File: config.mk
export PLATFORM = asap7
export DESIGN_NAME = traffic_lights
export DESIGN_NICKNAME = d
export VERILOG_FILES = /design/src/rtl/traffic_pkg.sv /design/src/rtl/phase_timer.sv /design/src/rtl/traffic_lights.sv
export SDC_FILE = /design/constraint.sdc
export NUM_CORES = 1
export LEC_CHECK = 0
export BUFFER_PORTS_ARGS = -buffer_cell BUFx4_ASAP7_75t_R
export CAP_MARGIN = 20
export CORE_UTILIZATION = 49
export CORNER = WC
export CTS_BUF_LIST = BUFx16f_ASAP7_75t_R
export CTS_CLUSTER_DIAMETER = 40
export CTS_CLUSTER_SIZE = 8
export DETAILED_ROUTE_END_ITERATION = 12
export PLACE_DENSITY = 0.71
export SLEW_MARGIN = 20
export SYNTH_ARGS = -nofsm -noshare
export SYNTH_HDL_FRONTEND = slang
export SYNTH_SLANG_ARGS = --single-unit
File: constraint.sdc
# times in ps, capacitances in fF
create_clock -name clk -period 440 [get_ports clk]
set_input_delay 44 -clock clk [delete_from_list [all_inputs] [get_ports clk]]
set_output_delay 44 -clock clk [all_outputs]
set_load 1 [all_outputs]
File: src/rtl/traffic_pkg.sv
// Shared types and lamp patterns for the single-intersection traffic light.
// Lamp vectors are packed as {red, yellow, green, ped_red, ped_green}.
package traffic_pkg;

    typedef enum logic [2:0] {
        S_GREEN  = 3'd0,
        S_YELLOW = 3'd1,
        S_ALLRED = 3'd2,
        S_WALK   = 3'd3,
        S_PEDCLR = 3'd4
    } state_e;

    typedef logic [4:0] lamps_t;

    localparam lamps_t LAMPS_GREEN  = 5'b00110;
    localparam lamps_t LAMPS_YELLOW = 5'b01010;
    localparam lamps_t LAMPS_ALLRED = 5'b10010;
    localparam lamps_t LAMPS_WALK   = 5'b10001;
    localparam lamps_t LAMPS_PEDCLR = 5'b10010;

    // A zero duration would skip a state; clamp it to one clock.
    function automatic int unsigned eff_cycles(input int unsigned c);
        return (c == 0) ? 1 : c;
    endfunction

    function automatic int unsigned max2(input int unsigned a,
                                         input int unsigned b);
        return (a > b) ? a : b;
    endfunction

    // Unknown encodings show the safe all-red pattern.
    function automatic lamps_t lamps_of(input state_e s);
        lamps_t l;
        case (s)
            S_GREEN:  l = LAMPS_GREEN;
            S_YELLOW: l = LAMPS_YELLOW;
            S_ALLRED: l = LAMPS_ALLRED;
            S_WALK:   l = LAMPS_WALK;
            S_PEDCLR: l = LAMPS_PEDCLR;
            default:  l = LAMPS_ALLRED;
        endcase
        return l;
    endfunction

endpackage

File: src/rtl/phase_timer.sv
// Loadable down-counter that times one light phase.
// Holds at zero until reloaded, so it can never wrap.
module phase_timer #(
    parameter int unsigned   W       = 8,
    parameter logic [W-1:0]  RST_VAL = '0
) (
    input  logic         clk_i,
    input  logic         rst_ni,
    input  logic         load_i,
    input  logic [W-1:0] load_val_i,
    output logic         done_o
);

    logic [W-1:0] cnt_q;
    logic [W-1:0] cnt_d;

    // Load has priority; otherwise count down and stick at zero.
    always_comb begin
        cnt_d = cnt_q;
        if (load_i) begin
            cnt_d = load_val_i;
        end else if (cnt_q != '0) begin
            cnt_d = cnt_q - W'(1);
        end
    end

    // Counter register; reset preloads the first phase duration.
    always_ff @(posedge clk_i or negedge rst_ni) begin
        if (!rst_ni) begin
            cnt_q <= RST_VAL;
        end else begin
            cnt_q <= cnt_d;
        end
    end

    assign done_o = (cnt_q == '0);

endmodule

File: src/rtl/traffic_lights.sv
// Free-running vehicle/pedestrian signal controller for one intersection.
// Sequence: green, yellow, all-red, walk, pedestrian clearance, repeat.
module traffic_lights
    import traffic_pkg::*;
#(
    parameter int unsigned GREEN_CYCLES  = 40,
    parameter int unsigned YELLOW_CYCLES = 10,
    parameter int unsigned ALLRED_CYCLES = 5,
    parameter int unsigned WALK_CYCLES   = 30,
    parameter int unsigned PEDCLR_CYCLES = 5
) (
    input  logic clk,
    input  logic reset,
    output logic red,
    output logic yellow,
    output logic green,
    output logic ped_red,
    output logic ped_green
);

    localparam int unsigned G_EFF  = eff_cycles(GREEN_CYCLES);
    localparam int unsigned Y_EFF  = eff_cycles(YELLOW_CYCLES);
    localparam int unsigned AR_EFF = eff_cycles(ALLRED_CYCLES);
    localparam int unsigned W_EFF  = eff_cycles(WALK_CYCLES);
    localparam int unsigned PC_EFF = eff_cycles(PEDCLR_CYCLES);

    localparam int unsigned MAX_D =
        max2(max2(max2(G_EFF, Y_EFF), max2(AR_EFF, W_EFF)), PC_EFF);
    localparam int unsigned CW = $clog2(MAX_D + 1);

    localparam logic [CW-1:0] G_LD  = CW'(G_EFF - 1);
    localparam logic [CW-1:0] Y_LD  = CW'(Y_EFF - 1);
    localparam logic [CW-1:0] AR_LD = CW'(AR_EFF - 1);
    localparam logic [CW-1:0] W_LD  = CW'(W_EFF - 1);
    localparam logic [CW-1:0] PC_LD = CW'(PC_EFF - 1);

    function automatic logic [CW-1:0] load_of(input state_e s);
        logic [CW-1:0] v;
        case (s)
            S_GREEN:  v = G_LD;
            S_YELLOW: v = Y_LD;
            S_ALLRED: v = AR_LD;
            S_WALK:   v = W_LD;
            S_PEDCLR: v = PC_LD;
            default:  v = AR_LD;
        endcase
        return v;
    endfunction

    state_e        state_q;
    state_e        state_d;
    logic          boot_q;
    logic          boot_d;
    lamps_t        lamps_q;
    logic          done;
    logic          load;
    logic [CW-1:0] load_val;

    phase_timer #(
        .W       (CW),
        .RST_VAL (AR_LD)
    ) u_timer (
        .clk_i      (clk),
        .rst_ni     (reset),
        .load_i     (load),
        .load_val_i (load_val),
        .done_o     (done)
    );

    // Next state and timer reload. The all-red phase entered from reset
    // (boot_q set) exits straight to green instead of to walk.
    always_comb begin
        state_d = state_q;
        boot_d  = boot_q;
        load    = 1'b0;
        case (state_q)
            S_GREEN: begin
                if (done) begin
                    state_d = S_YELLOW;
                    load    = 1'b1;
                end
            end
            S_YELLOW: begin
                if (done) begin
                    state_d = S_ALLRED;
                    load    = 1'b1;
                end
            end
            S_ALLRED: begin
                if (done) begin
                    state_d = boot_q ? S_GREEN : S_WALK;
                    boot_d  = 1'b0;
                    load    = 1'b1;
                end
            end
            S_WALK: begin
                if (done) begin
                    state_d = S_PEDCLR;
                    load    = 1'b1;
                end
            end
            S_PEDCLR: begin
                if (done) begin
                    state_d = S_GREEN;
                    load    = 1'b1;
                end
            end
            default: begin
                state_d = S_ALLRED;
                boot_d  = 1'b1;
                load    = 1'b1;
            end
        endcase
        load_val = load_of(state_d);
    end

    // State, boot flag and registered lamp decode share one edge.
    always_ff @(posedge clk or negedge reset) begin
        if (!reset) begin
            state_q <= S_ALLRED;
            boot_q  <= 1'b1;
            lamps_q <= LAMPS_ALLRED;
        end else begin
            state_q <= state_d;
            boot_q  <= boot_d;
            lamps_q <= lamps_of(state_d);
        end
    end

    assign {red, yellow, green, ped_red, ped_green} = lamps_q;

endmodule

Word-level counts from Yosys, hierarchy flattened
Cells that the tools add are included.
{"block": "op_classes", "add_sub_neg": 1, "eq_ne": 7, "mux": 15, "bitwise": 1, "n_reduce_logical": 8}
{"op": "$pmux W6 S3", "n": 1}
{"op": "$mux W3", "n": 5}
{"op": "$pmux W3 S5", "n": 1}
{"op": "$pmux W5 S3", "n": 1}
{"op": "$mux W6", "n": 2}
{"op": "$eq A3 B2 Y1 const B", "n": 3}
{"op": "$eq A3 B1 Y1 const B", "n": 2}
{"op": "$logic_not A3 Y1", "n": 2}
{"op": "$logic_not A6 Y1", "n": 1}
{"op": "$reduce_bool A6 Y1", "n": 1}
{"op": "$sub A6 B1 Y6 const B", "n": 1}
{"op": "$reduce_or A5 Y1", "n": 1}
{"op": "$reduce_or A4 Y1", "n": 1}
{"op": "$eq A3 B3 Y1 const B", "n": 1}
{"op": "$mux W1", "n": 3}
{"op": "$mux W2", "n": 1}
{"op": "$ne A2 B2 Y1 const B", "n": 1}
{"op": "$pmux W1 S2", "n": 1}
{"op": "$reduce_and A2 Y1", "n": 1}
{"op": "$reduce_bool A2 Y1", "n": 1}
{"op": "$not A1 Y1", "n": 1}
{"block": "totals", "ff_bits": 15, "input_bits": 2, "wordCells": 36}

Depth between registers and ports, before layout
Gate-level depths: netlist of run 1.
{"block": "depth", "word_depth": 6, "depth_mapped": 6, "depth_no_buf": 4}

Hierarchy
A second synthesis of run 1 with hierarchy kept.
{"block": "hier_totals", "cells_unflattened": 84, "hier_area_um2": 12.758}
{"mod": "traffic_lights", "n_inst": 1, "cells_each": 51, "area_each_um2": 7.567, "seq_area_each_um2": 3.412}
{"mod": "phase_timer", "n_inst": 1, "cells_each": 33, "area_each_um2": 5.190, "seq_area_each_um2": 2.274}

Worst setup path before layout of run 1
No wires, ideal clock.
{"block": "synth_path", "path_kind": "register -> register", "start": "register u_timer.cnt_q[0]", "end": "register lamps_q[2]", "t_arrival_ps": 322.2, "setup_slack_ps": 83.6, "stages_incl_launch_ff": 6, "path_buffers": 1, "period_less_slack_ps": 356.4, "path_cell_list": "DFFASRHQNx1 > AND4x1 > BUFx6f > AND3x2 > AND3x1 > OA22x2"}
{"block": "synth_between", "elab_chain_cells": 5, "word_cells_on_any_way": 11, "classes_between": "2 x eq/ne; 7 x mux; 2 x reduce/logical"}
{"item": "start, declared", "line_no": "phase_timer.sv:14", "text": "logic [W-1:0] cnt_q;"}
{"item": "start signal, assigned", "line_no": "phase_timer.sv:32", "text": "cnt_q <= cnt_d;"}
{"item": "$logic_not A6 Y1 *", "line_no": "phase_timer.sv:36", "text": "assign done_o = (cnt_q == '0);"}
{"item": "$mux W3, on equally long branches"}
{"item": "$pmux W3 S5 *", "line_no": "traffic_lights.sv:76", "text": "case (state_q)"}
{"item": "$eq A3 B2 Y1 (tied with other cells)", "line_no": "traffic_pkg.sv:34", "text": "case (s)"}
{"item": "$pmux W5 S3 *", "line_no": "traffic_pkg.sv:34"}
{"item": "end signal, assigned", "line_no": "traffic_lights.sv:126", "text": "lamps_q <= lamps_of(state_d);"}
{"item": "end, declared", "line_no": "traffic_lights.sv:54", "text": "lamps_t lamps_q;"}
Mark *: on every way between the ends. The rest lies on a longest branch, timed or not.
A chain may end at the register's enable or synchronous reset.

Worst setup path in the final report of run 1
{"block": "layout_path", "start": "register u_timer.cnt_q[1]", "end": "register u_timer.cnt_q[0]"}
{"block": "layout_between", "elab_chain_cells": 6, "word_cells_on_any_way": 16, "classes_between": "2 x eq/ne; 10 x mux; 4 x reduce/logical"}
{"item": "$logic_not A6 Y1", "line_no": "phase_timer.sv:36"}
{"item": "$mux W3, on equally long branches"}
{"item": "$pmux W3 S5", "line_no": "traffic_lights.sv:76"}
{"item": "$eq A3 B2 Y1 (tied with other cells)", "line_no": "traffic_lights.sv:39", "text": "case (s)"}
{"item": "$pmux W6 S3", "line_no": "traffic_lights.sv:39"}
{"item": "$mux W6", "line_no": "phase_timer.sv:20", "text": "if (load_i) begin"}
Parallel ways exist; a longest one is shown, timed or not.

==> results of run 1 <==
==> Yosys cell counts <==
library cell / n / share of area, %
XNOR2x2: 3 / 4.0
DFFASRHQNx1: 15 / 47
OA22x2: 1 / 1.2
BUFx2: 6 / 3.6
TIEHIx1: 1 / 0.36
NAND2x1: 3 / 2.2
OR2x2: 2 / 1.5
AO32x1: 4 / 3.9
AND3x2: 1 / 0.85
AOI21x1: 6 / 5.8
OA211x2: 3 / 2.9
NOR2x1: 3 / 2.2
BUFx4: 1 / 0.85
AND3x1: 6 / 4.4
AOI22x1: 2 / 2.4
AND4x1: 2 / 1.7
BUFx6f: 2 / 2.4
BUFx3: 1 / 0.73
OA21x2: 2 / 1.7
AND2x2: 5 / 3.6
INVx1: 10 / 3.6
AO21x1: 4 / 2.9
==> worst max-delay path, cell delays in order (launching register included) <==
cell         delay (ps)
DFFASRHQNx1         101
AND4x1               88
BUFx2                54
AOI21x1              22
OR2x2                45
OA211x2              55
==> placed cells by master, fill, tap and decap left out, types with 3 or more instances in the layout <==
| master | synthesis | layout |
|---|---|---|
| BUFx2 | 6 | 4 |
| NAND2x1 | 3 | 3 |
| AO21x1 | 4 | 4 |
| XNOR2x2 | 3 | 3 |
| AO32x1 | 4 | 4 |
| AOI21x1 | 6 | 6 |
| OA211x2 | 3 | 3 |
| TIEHIx1 | 1 | 15 |
| INVx1 | 10 | 11 |
| BUFx4 | 1 | 6 |
| DFFASRHQNx1 | 15 | 15 |
| AND3x1 | 6 | 6 |
| AND2x2 | 5 | 5 |
| BUFx16f | 0 | 3 |
| NOR2x1 | 3 | 3 |
==> metrics by stage <==
step	cell area [µm²]	worst slack, ps	util, %	total power [mW]
final	14.7	65.3	61.5	0.0715
after detailed placement	13.7	69.0	57.3	0.0219
after global placement	13.7	71.7	57.3	0.0219
after CTS	14.7	66.1	61.5	0.0716
after floorplan	12.7	83.6	-	0.0211
after global routing	14.7	50.9	61.5	0.0730
==> layer usage <==
layer  share of wire, %  wire (µm)
M4                  8.2         15
M2                   39         71
M5                  2.7          5
M3                   49         90
M7                    0          0
M6                    0          0
==> path summary, 6_finish.rpt <==
check	startpoint	to	slack, ps	depth (start not counted)
max reg2reg	u_timer.cnt_q[1]	u_timer.cnt_q[0]	65	5
min in group clk	u_timer.cnt_q[5]	u_timer.cnt_q[5]	113	2
max in group asynchronous	reset	boot_q	392	1
min reg2reg	u_timer.cnt_q[5]	u_timer.cnt_q[5]	113	2
min	reset	u_timer.cnt_q[3]	6	1
max	u_timer.cnt_q[1]	u_timer.cnt_q[0]	65	5
==> layout make-up <==
type / instances / area share [%]
tap: 36 / 7.14
clock inverter: 1 / 0.298
sequential: 15 / 38.7
tie: 15 / 4.46
inverter: 10 / 2.98
timing repair buffer: 10 / 6.15
clock buffer: 3 / 6.55
multi-input combinational: 47 / 33.7
==> power by group through the flow <==
stage | sequential [mW] | clock (mW) | combinational (mW)
finish | 0.0200 | 0.0499 | 0.00160
global route | 0.0200 | 0.0512 | 0.00177
CTS | 0.0200 | 0.0500 | 0.00159
detailed placement | 0.0203 | 0 | 0.00158
global placement | 0.0203 | 0 | 0.00158
floorplan | 0.0203 | 0 | 0.000755
==> registers in the layout, indices dropped and copies added, names as in the netlist <==
signal,flops
u_timer.cnt_q,6
lamps_q,5
state_q,3
boot_q,1
==> cell families after synthesis <==
kind of cell | share of synthesized area, %
DFF | 47.2
AOI/OAI and AO/OA | 20.8
buffers and inverters | 11.3
other | 0.363
and+or+nand+nor | 16.3
xor gates and xnor gates | 4.00
==> results.sh, run 1 <==
export IMPL_totalNegativeSetupSlack_ps=0
export IMPL_overflow=0
export IMPL_end_kind="flip-flop"
export IMPL_grt_busiest_layer="M2"
export IMPL_ys_seq_area_share_pct=47.2
export IMPL_grtUsageTotal_pct=5.04
export IMPL_final_nets=104
export IMPL_powerDensity_nw_per_um2=4860
export IMPL_worstPathRequired_ps=480
export IMPL_synth_avg_cell_area_um2=0.145
export IMPL_cts_htree_levels=1
export IMPL_pwr_share_seq_pct=28.0
export IMPL_leakage_nw=183
export IMPL_numCtsBuffers=3
export IMPL_remaining_drc_errors=0
export IMPL_hold_viol=0
export IMPL_multi_input_area_um2=4.96
export IMPL_clockBufferDepth=2
export IMPL_worstPathMaxFanout=7
export IMPL_cts_root_buffer="BUFx16f"
export IMPL_fmax_mhz=2670
export IMPL_clock_sinks=15
export IMPL_worst_setup_path_start_kind="flip-flop"
export IMPL_period_share_pct=85.2
export IMPL_dieArea_um2=48.4
export IMPL_synth_area_um2=12.0
export IMPL_pwr_share_comb_pct=2.2
export IMPL_use_m4_pct=1.79
export IMPL_cp_arrival_ps=415
export IMPL_first_iter_violations=14
export IMPL_ioPinCount=7
export IMPL_status="completed"
export IMPL_grt_pass1_vias=747
export IMPL_port_buffers=6
export IMPL_seq_area_um2=5.69
export IMPL_areaGrowthSynthToFinish_pct=22.0
export IMPL_ys_seq_elements=15
export IMPL_maxCapViolCount=0
export IMPL_core_area_um2=23.9
export IMPL_firstDrtPassIters=2
export IMPL_via_per_inst=5.88
export IMPL_wl_per_cell_um=1.34
export IMPL_worstMarginPinSlew_ps=112
export IMPL_hpwl_um=136
export IMPL_stdcell_count=137
export IMPL_hold_class="in2async"
export IMPL_holdWs_ps=5.63
export IMPL_ir_drop_mv=2.81
export IMPL_rows=18
export IMPL_cts_resized=0
export IMPL_path_class="reg2reg"
export IMPL_grt_max_degree=16
export IMPL_die_h_um=6.96
export IMPL_rsz0062_at_grt="no"
export IMPL_relSlewSlack_pct=65.1
export IMPL_yosys_warnings=1
export IMPL_fillCellCount=122
export IMPL_post_cts_setup_buffer_count=0
export IMPL_cts_tree="done"
export IMPL_vias=805
export IMPL_gp_congestion=0.462
export IMPL_hold_buffers=0
export IMPL_timing_final_crit_period_ps=375
export IMPL_clkTransAtPathRegs_ps=13
export IMPL_start_util_pct=50.4
export IMPL_slew_viol_final=0
export IMPL_antenna_left=0
export IMPL_antenna_cells=0
export IMPL_final_setup_viol_count=0
export IMPL_clock_skew_ps=1.83
export IMPL_p_int_mw=0.0572
export IMPL_wl_um=183
export IMPL_power_frac_clock_pct=69.8
export IMPL_grt_pass1_wl_um=323
export IMPL_ys_types=22
export IMPL_m2_usage_pct=10.9
export IMPL_dp_cells=133
export IMPL_gr_usage_m3_pct=10.2
export IMPL_netlist_instances=83
export IMPL_layout_drive_gt1_share_pct=29.7
export IMPL_power_switching_mw=0.0140
export IMPL_insertion_delay_ps=49
export IMPL_power_switching_share_pct=19.7
export IMPL_die_width_um=6.96
No activity file was read; power rests on OpenSTA's default activity.
==> inputs of run 2 (changes only) <==
--- a/config.mk
+++ b/config.mk
@@ -9,7 +9,7 @@
 export CAP_MARGIN = 20
 export CORE_UTILIZATION = 49
 export CORNER = WC
-export CTS_BUF_LIST = BUFx16f_ASAP7_75t_R
+export CTS_BUF_LIST = BUFx8_ASAP7_75t_R
 export CTS_CLUSTER_DIAMETER = 40
 export CTS_CLUSTER_SIZE = 8
 export DETAILED_ROUTE_END_ITERATION = 12
==> run 2 against run 1 <==
Sequential power hardly changed; critical path type unchanged; non-clock buffer count is 1 higher; clock-buffer cell count stayed put; register-to-register slack hardly changed; via count is 6.8% lower.
==> results.sh, run 2 (synthesis results as in run 1) <==
export IMPL_status="completed"
export IMPL_wl_um=178
export IMPL_first_iter_violations=11
export IMPL_cts_tree="done"
export IMPL_dieArea_um2=48.4
export IMPL_maxCapViolCount=0
export IMPL_core_area_um2=23.9
export IMPL_worstPathRequired_ps=494
export IMPL_period_share_pct=85.1
export IMPL_wl_m4_um=13
export IMPL_path_cells="AND4x1 -> BUFx2 -> AOI21x1 -> OR2x2 -> OA211x2"
export IMPL_critical_path_max_stage_delay_ps=104
export IMPL_numCtsBuffers=3
export IMPL_grt_pass1_wl_um=328
export IMPL_worst_path_buf_inv=1
export IMPL_fillCellCount=132
export IMPL_hpwl_um=136
export IMPL_cpMaxStageDelayCell="DFFASRHQNx1"
export IMPL_largest_register_ffs=6
export IMPL_grt_pass1_vias=741
export IMPL_remaining_drc_errors=0
export IMPL_ir_drop_mv=1.73
export IMPL_final_cell_mix="DFFASRHQNx1 (15), TIEHIx1 (15), INVx1 (11)"
export IMPL_cts_root_buffer="BUFx8"
export IMPL_antenna_left=0
export IMPL_wl_m2_um=71
export IMPL_timing_final_crit_period_ps=375
export IMPL_clockBufferDepth=2
export IMPL_totalNegativeSetupSlack_ps=0
export IMPL_worst_setup_path_start_kind="flip-flop"
export IMPL_worstPathMaxFanout=7
export IMPL_powerDensity_nw_per_um2=3490
export IMPL_antenna_cells=0
export IMPL_areaGrowthSynthToFinish_pct=19.0
export IMPL_vias=750
export IMPL_firstDrtPassIters=3
export IMPL_clkTransAtPathRegs_ps=19
export IMPL_hold_class="in2async"
export IMPL_largest_register="u_timer.cnt_q"
export IMPL_hold_viol=0
export IMPL_rows=18
export IMPL_final_setup_viol_count=0
export IMPL_clock_sinks=15
export IMPL_wl_m3_um=87
export IMPL_start_util_pct=50.4
export IMPL_worstMarginPinSlew_ps=108
export IMPL_path_class="reg2reg"
export IMPL_fin_area_um2=14.3
export IMPL_grt_max_degree=16
export IMPL_wl_per_cell_um=1.29
export IMPL_worst_r2r_startpoint="u_timer.cnt_q[1]"
export IMPL_cp_arrival_ps=429
export IMPL_overflow=0
export IMPL_holdWs_ps=13.6
export IMPL_end_kind="flip-flop"
export IMPL_die_width_um=6.96
export IMPL_ioPinCount=7
export IMPL_rsz0062_at_grt="no"
export IMPL_largestRegisters="u_timer.cnt_q: 6 flops, lamps_q: 5 flops, state_q: 3 flops"
export IMPL_insertion_delay_ps=61
export IMPL_port_buffers=6
export IMPL_grtUsageTotal_pct=5.20
export IMPL_fmax_mhz=2670
export IMPL_clock_skew_ps=1.76
export IMPL_slew_viol_final=0
export IMPL_die_h_um=6.96
export IMPL_gp_congestion=0.462
export IMPL_crit_start="u_timer.cnt_q[1]"
export IMPL_via_per_inst=5.43
export IMPL_cts_htree_levels=1
export IMPL_postPlaceCellArea_um2=13.7
export IMPL_relSlewSlack_pct=66.2
export IMPL_final_nets=105
export IMPL_layout_drive_gt1_share_pct=30.4
export IMPL_leakage_nw=172
export IMPL_cp_top_family="simple AND/OR/NAND/NOR gates"
run 2: cell count changes in the layout (fill, tap and decap cells not counted):
cell / previous run / this run
BUFx8: 0 / 3
BUFx16f: 3 / 0
BUFx2: 4 / 5
run 2: worst reg2reg max path: stages, from the launching register on:
cell and delay (ps):
DFFASRHQNx1 104, AND4x1 88, BUFx2 55, AOI21x1 22
OR2x2 44, OA211x2 55
run 2: timing repair:
item,CTS,global route
gates resized for setup,0,0
hold buffers,1,0
setup buffers,0,0
endpoints found under the hold margin,15,0
run 2: power by group:
| group | switching (mW) | internal (mW) |
|---|---|---|
| combinational | 0.00133 | 0.000258 |
| sequential | 0 | 0.0198 |
| clock | 0.0101 | 0.0184 |
| total | 0.0114 | 0.0385 |
run 2: metrics by stage:
step           util [%]  power [mW]  worst slack, ps  instances
2_1_floorplan         -      0.0211             83.6         97
3_3_place_gp       57.3      0.0219             71.7        133
3_5_place_dp       57.3      0.0219             69.0        133
4_1_cts            60.0      0.0507             65.6        138
5_1_grt            60.0      0.0520             50.9        138
6_report           60.0      0.0501             65.5        138
run 2: layer usage:
| layer | share of wire (%) | GRT usage [%] | vias up |
|---|---|---|---|
| M7 | 0 | 0 | - |
| M6 | 0 | 0 | 0 |
| M5 | 3.4 | 2.17 | 0 |
| M4 | 7.3 | 2.04 | 8 |
| M3 | 49 | 9.96 | 34 |
| M2 | 40 | 11.5 | 411 |
| M1 | - | - | 297 |
run 2: final timing paths:
kind                            slack [ps]          endpoint  cells past startpoint
worst max-delay path                    65  u_timer.cnt_q[0]                      5
worst min-delay path                    14  u_timer.cnt_q[3]                      2
worst max register to register          65  u_timer.cnt_q[0]                      5
worst min register to register         113  u_timer.cnt_q[5]                      2
max in group asynchronous              385            boot_q                      2
min in group clk                       113  u_timer.cnt_q[5]                      2
run 2: cell type report:
| cell class | instances | area, µm² | area share [%] |
|---|---|---|---|
| timing repair buffer | 11 | 0.977 | 6.82 |
| tie | 15 | 0.656 | 4.58 |
| sequential | 15 | 5.69 | 39.7 |
| inverter | 10 | 0.437 | 3.05 |
| clock buffer | 3 | 0.525 | 3.66 |
| multi-input combinational | 47 | 4.96 | 34.6 |
| clock inverter | 1 | 0.0437 | 0.305 |
| tap | 36 | 1.05 | 7.32 |
==> inputs of run 3 (changes only) <==
--- a/config.mk
+++ b/config.mk
@@ -5,6 +5,7 @@
 export SDC_FILE = /design/constraint.sdc
 export NUM_CORES = 1
 export LEC_CHECK = 0
+export ABC_AREA = 1
 export BUFFER_PORTS_ARGS = -buffer_cell BUFx4_ASAP7_75t_R
 export CAP_MARGIN = 20
 export CORE_UTILIZATION = 49
==> run 3 against run 2 <==
Clock-buffer cell count stayed put; routed wire length is 6.2% lower; final area is 1.2% higher; setup slack worse by 36 ps; die area is 2.3% lower; via count is 4.7% lower; hold slack worse by 1.3 ps; flip-flop and latch count stayed put; fmax is 8.8% lower; global-route usage is 0.19 points lower; register-to-register slack worse by 36 ps.
==> results.sh, run 3 <==
export IMPL_largest_register_ffs=6
export IMPL_synth_area_top_cells="DFFASRHQNx1 (49%), AOI21x1 (7.0%), OAI21x1 (7.0%)"
export IMPL_port_buffers=6
export IMPL_gp_congestion=0.492
export IMPL_final_util_pct=65.8
export IMPL_worstPathMaxFanout=5
export IMPL_final_nets=108
export IMPL_powerDensity_nw_per_um2=3460
export IMPL_grt_max_degree=16
export IMPL_cts_htree_levels=1
export IMPL_path_class="reg2reg"
export IMPL_dieArea_um2=47.3
export IMPL_crit_start="u_timer.cnt_q[0]"
export IMPL_leakage_nw=172
export IMPL_end_kind="flip-flop"
export IMPL_firstDrtPassIters=3
export IMPL_first_iter_violations=11
export IMPL_antenna_cells=0
export IMPL_fmax_mhz=2440
export IMPL_cts_resized=0
export IMPL_die_width_um=6.88
export IMPL_final_cell_mix="DFFASRHQNx1 (15), TIEHIx1 (15), INVx1 (14)"
export IMPL_grt_pass1_vias=720
export IMPL_ioPinCount=7
export IMPL_clkTransAtPathRegs_ps=19
export IMPL_yosys_warnings=1
export IMPL_ys_flop_type="DFFASRHQNx1"
export IMPL_hold_buffers=1
export IMPL_worstPathRequired_ps=472
export IMPL_start_util_pct=52.8
export IMPL_worst_setup_path_start_kind="flip-flop"
export IMPL_largestRegisters="u_timer.cnt_q: 6 flops, lamps_q: 5 flops, state_q: 3 flops"
export IMPL_cp_arrival_ps=443
export IMPL_areaGrowthSynthToFinish_pct=24.5
export IMPL_ir_drop_mv=1.41
export IMPL_final_setup_viol_count=0
export IMPL_vias=715
export IMPL_synth_most_common_cell="DFFASRHQNx1"
export IMPL_status="completed"
export IMPL_layout_drive_gt1_share_pct=26.7
export IMPL_synth_commonest_cells="DFFASRHQNx1 (15), INVx1 (13), AOI21x1 (7), NOR2x1 (7), OAI21x1 (7)"
export IMPL_synth_async_reset_ratio_pct=100
export IMPL_grt_pass1_wl_um=307
export IMPL_numCtsBuffers=3
export IMPL_synth_avg_cell_area_um2=0.146
export IMPL_cts_tree="done"
export IMPL_synth_area_um2=11.6
export IMPL_totalNegativeSetupSlack_ps=0
export IMPL_ys_seq_elements=15
export IMPL_via_per_inst=5.14
export IMPL_synth_area_leader_cell="DFFASRHQNx1"
export IMPL_ys_types=21
export IMPL_rsz0062_at_grt="no"
export IMPL_remaining_drc_errors=0
export IMPL_clock_skew_ps=2.06
export IMPL_hold_viol=0
export IMPL_worstMarginPinSlew_ps=90.4
export IMPL_ys_seq_area_share_pct=48.8
export IMPL_period_share_pct=93.3
export IMPL_die_h_um=6.88
export IMPL_core_area_um2=22.1
export IMPL_insertion_delay_ps=61
export IMPL_rows=17
export IMPL_overflow=0
export IMPL_timing_final_crit_period_ps=411
export IMPL_post_cts_setup_buffer_count=0
export IMPL_clock_sinks=15
export IMPL_largest_register="u_timer.cnt_q"
export IMPL_worst_r2r_startpoint="u_timer.cnt_q[0]"
export IMPL_hold_class="in2async"
export IMPL_hpwl_um=133
export IMPL_antenna_left=0
export IMPL_grtUsageTotal_pct=5.01
export IMPL_clockBufferDepth=2
export IMPL_wl_um=167
export IMPL_wl_per_cell_um=1.20
export IMPL_relSlewSlack_pct=71.8
export IMPL_netlist_instances=80
export IMPL_slew_viol_final=0
export IMPL_yosysTopAreaCellShare_pct=48.8
export IMPL_cts_root_buffer="BUFx8"
export IMPL_maxCapViolCount=0
-- run 3: worst paths after layout --
kind	slack [ps]	depth (start not counted)	to
worst min-delay path	12	2	lamps_q[2]
min in group clk	103	2	boot_q
worst max register to register	29	7	u_timer.cnt_q[0]
worst min register to register	103	2	boot_q
worst max-delay path	29	7	u_timer.cnt_q[0]
max in group asynchronous	384	2	lamps_q[1]
-- run 3: where the power goes --
part | internal (mW) | leakage (nW) | switching (mW)
Clock | 0.0184 | 10.3 | 0.0101
Sequential | 0.0198 | 32.0 | 0
Combinational | 0.000258 | 129 | 0.00131
Total | 0.0385 | 172 | 0.0114
-- run 3: logic make-up (layout without fill, tap and decap cells) --
logic type / Yosys count / in the layout / synth area share (%)
XOR/XNOR: 2 / 2 / 2.75
buffers and inverters: 17 / 28 / 7.01
AO/OA/AOI/OAI: 19 / 19 / 18.4
other: 1 / 15 / 0.375
AND/OR/NAND/NOR: 26 / 26 / 22.7
flip-flops: 15 / 15 / 48.8
-- run 3: cell type report --
type                    count  area [µm²]
clock buffers               3       0.525
inverters                  17       0.816
flip-flops and latches     15        5.69
multi-input cells          47        5.10
repair buffers              7       0.685
tie cells                  15       0.656
clock inverters             1      0.0437
fillers                   121        7.55
well taps                  34       0.991
-- run 3: per-layer routing --
metal / wire length [µm] / GRT usage, %
M7: 0 / 0
M6: 0 / 0
M5: 5 / 2.10
M4: 8 / 1.80
M3: 88 / 10.2
M2: 65 / 10.3
-- run 3: per-stage QoR --
| stage | instance area (µm²) | hold slack [ps] | total power [mW] | cells | setup slack, ps |
|---|---|---|---|---|---|
| after detailed placement | 13.9 | 57.8 | 0.0219 | 134 | 30.0 |
| final | 14.5 | 12.4 | 0.0501 | 139 | 29.4 |
| after floorplan | 12.3 | 1.16 | 0.0210 | 94 | 56.9 |
| after CTS | 14.5 | 12.9 | 0.0506 | 139 | 31.3 |
| after global routing | 14.5 | 13.3 | 0.0519 | 139 | 14.9 |
| after global placement | 13.9 | 57.1 | 0.0219 | 134 | 43.4 |
-- run 3: worst max-delay path: stages, from the launching register on --
cell and delay (ps):
DFFASRHQNx1 117, NAND2x2 49, NOR2x2 38, INVx2 20, OAI21x1 34, INVx1 60
AOI21x1 38, AOI21x1 23
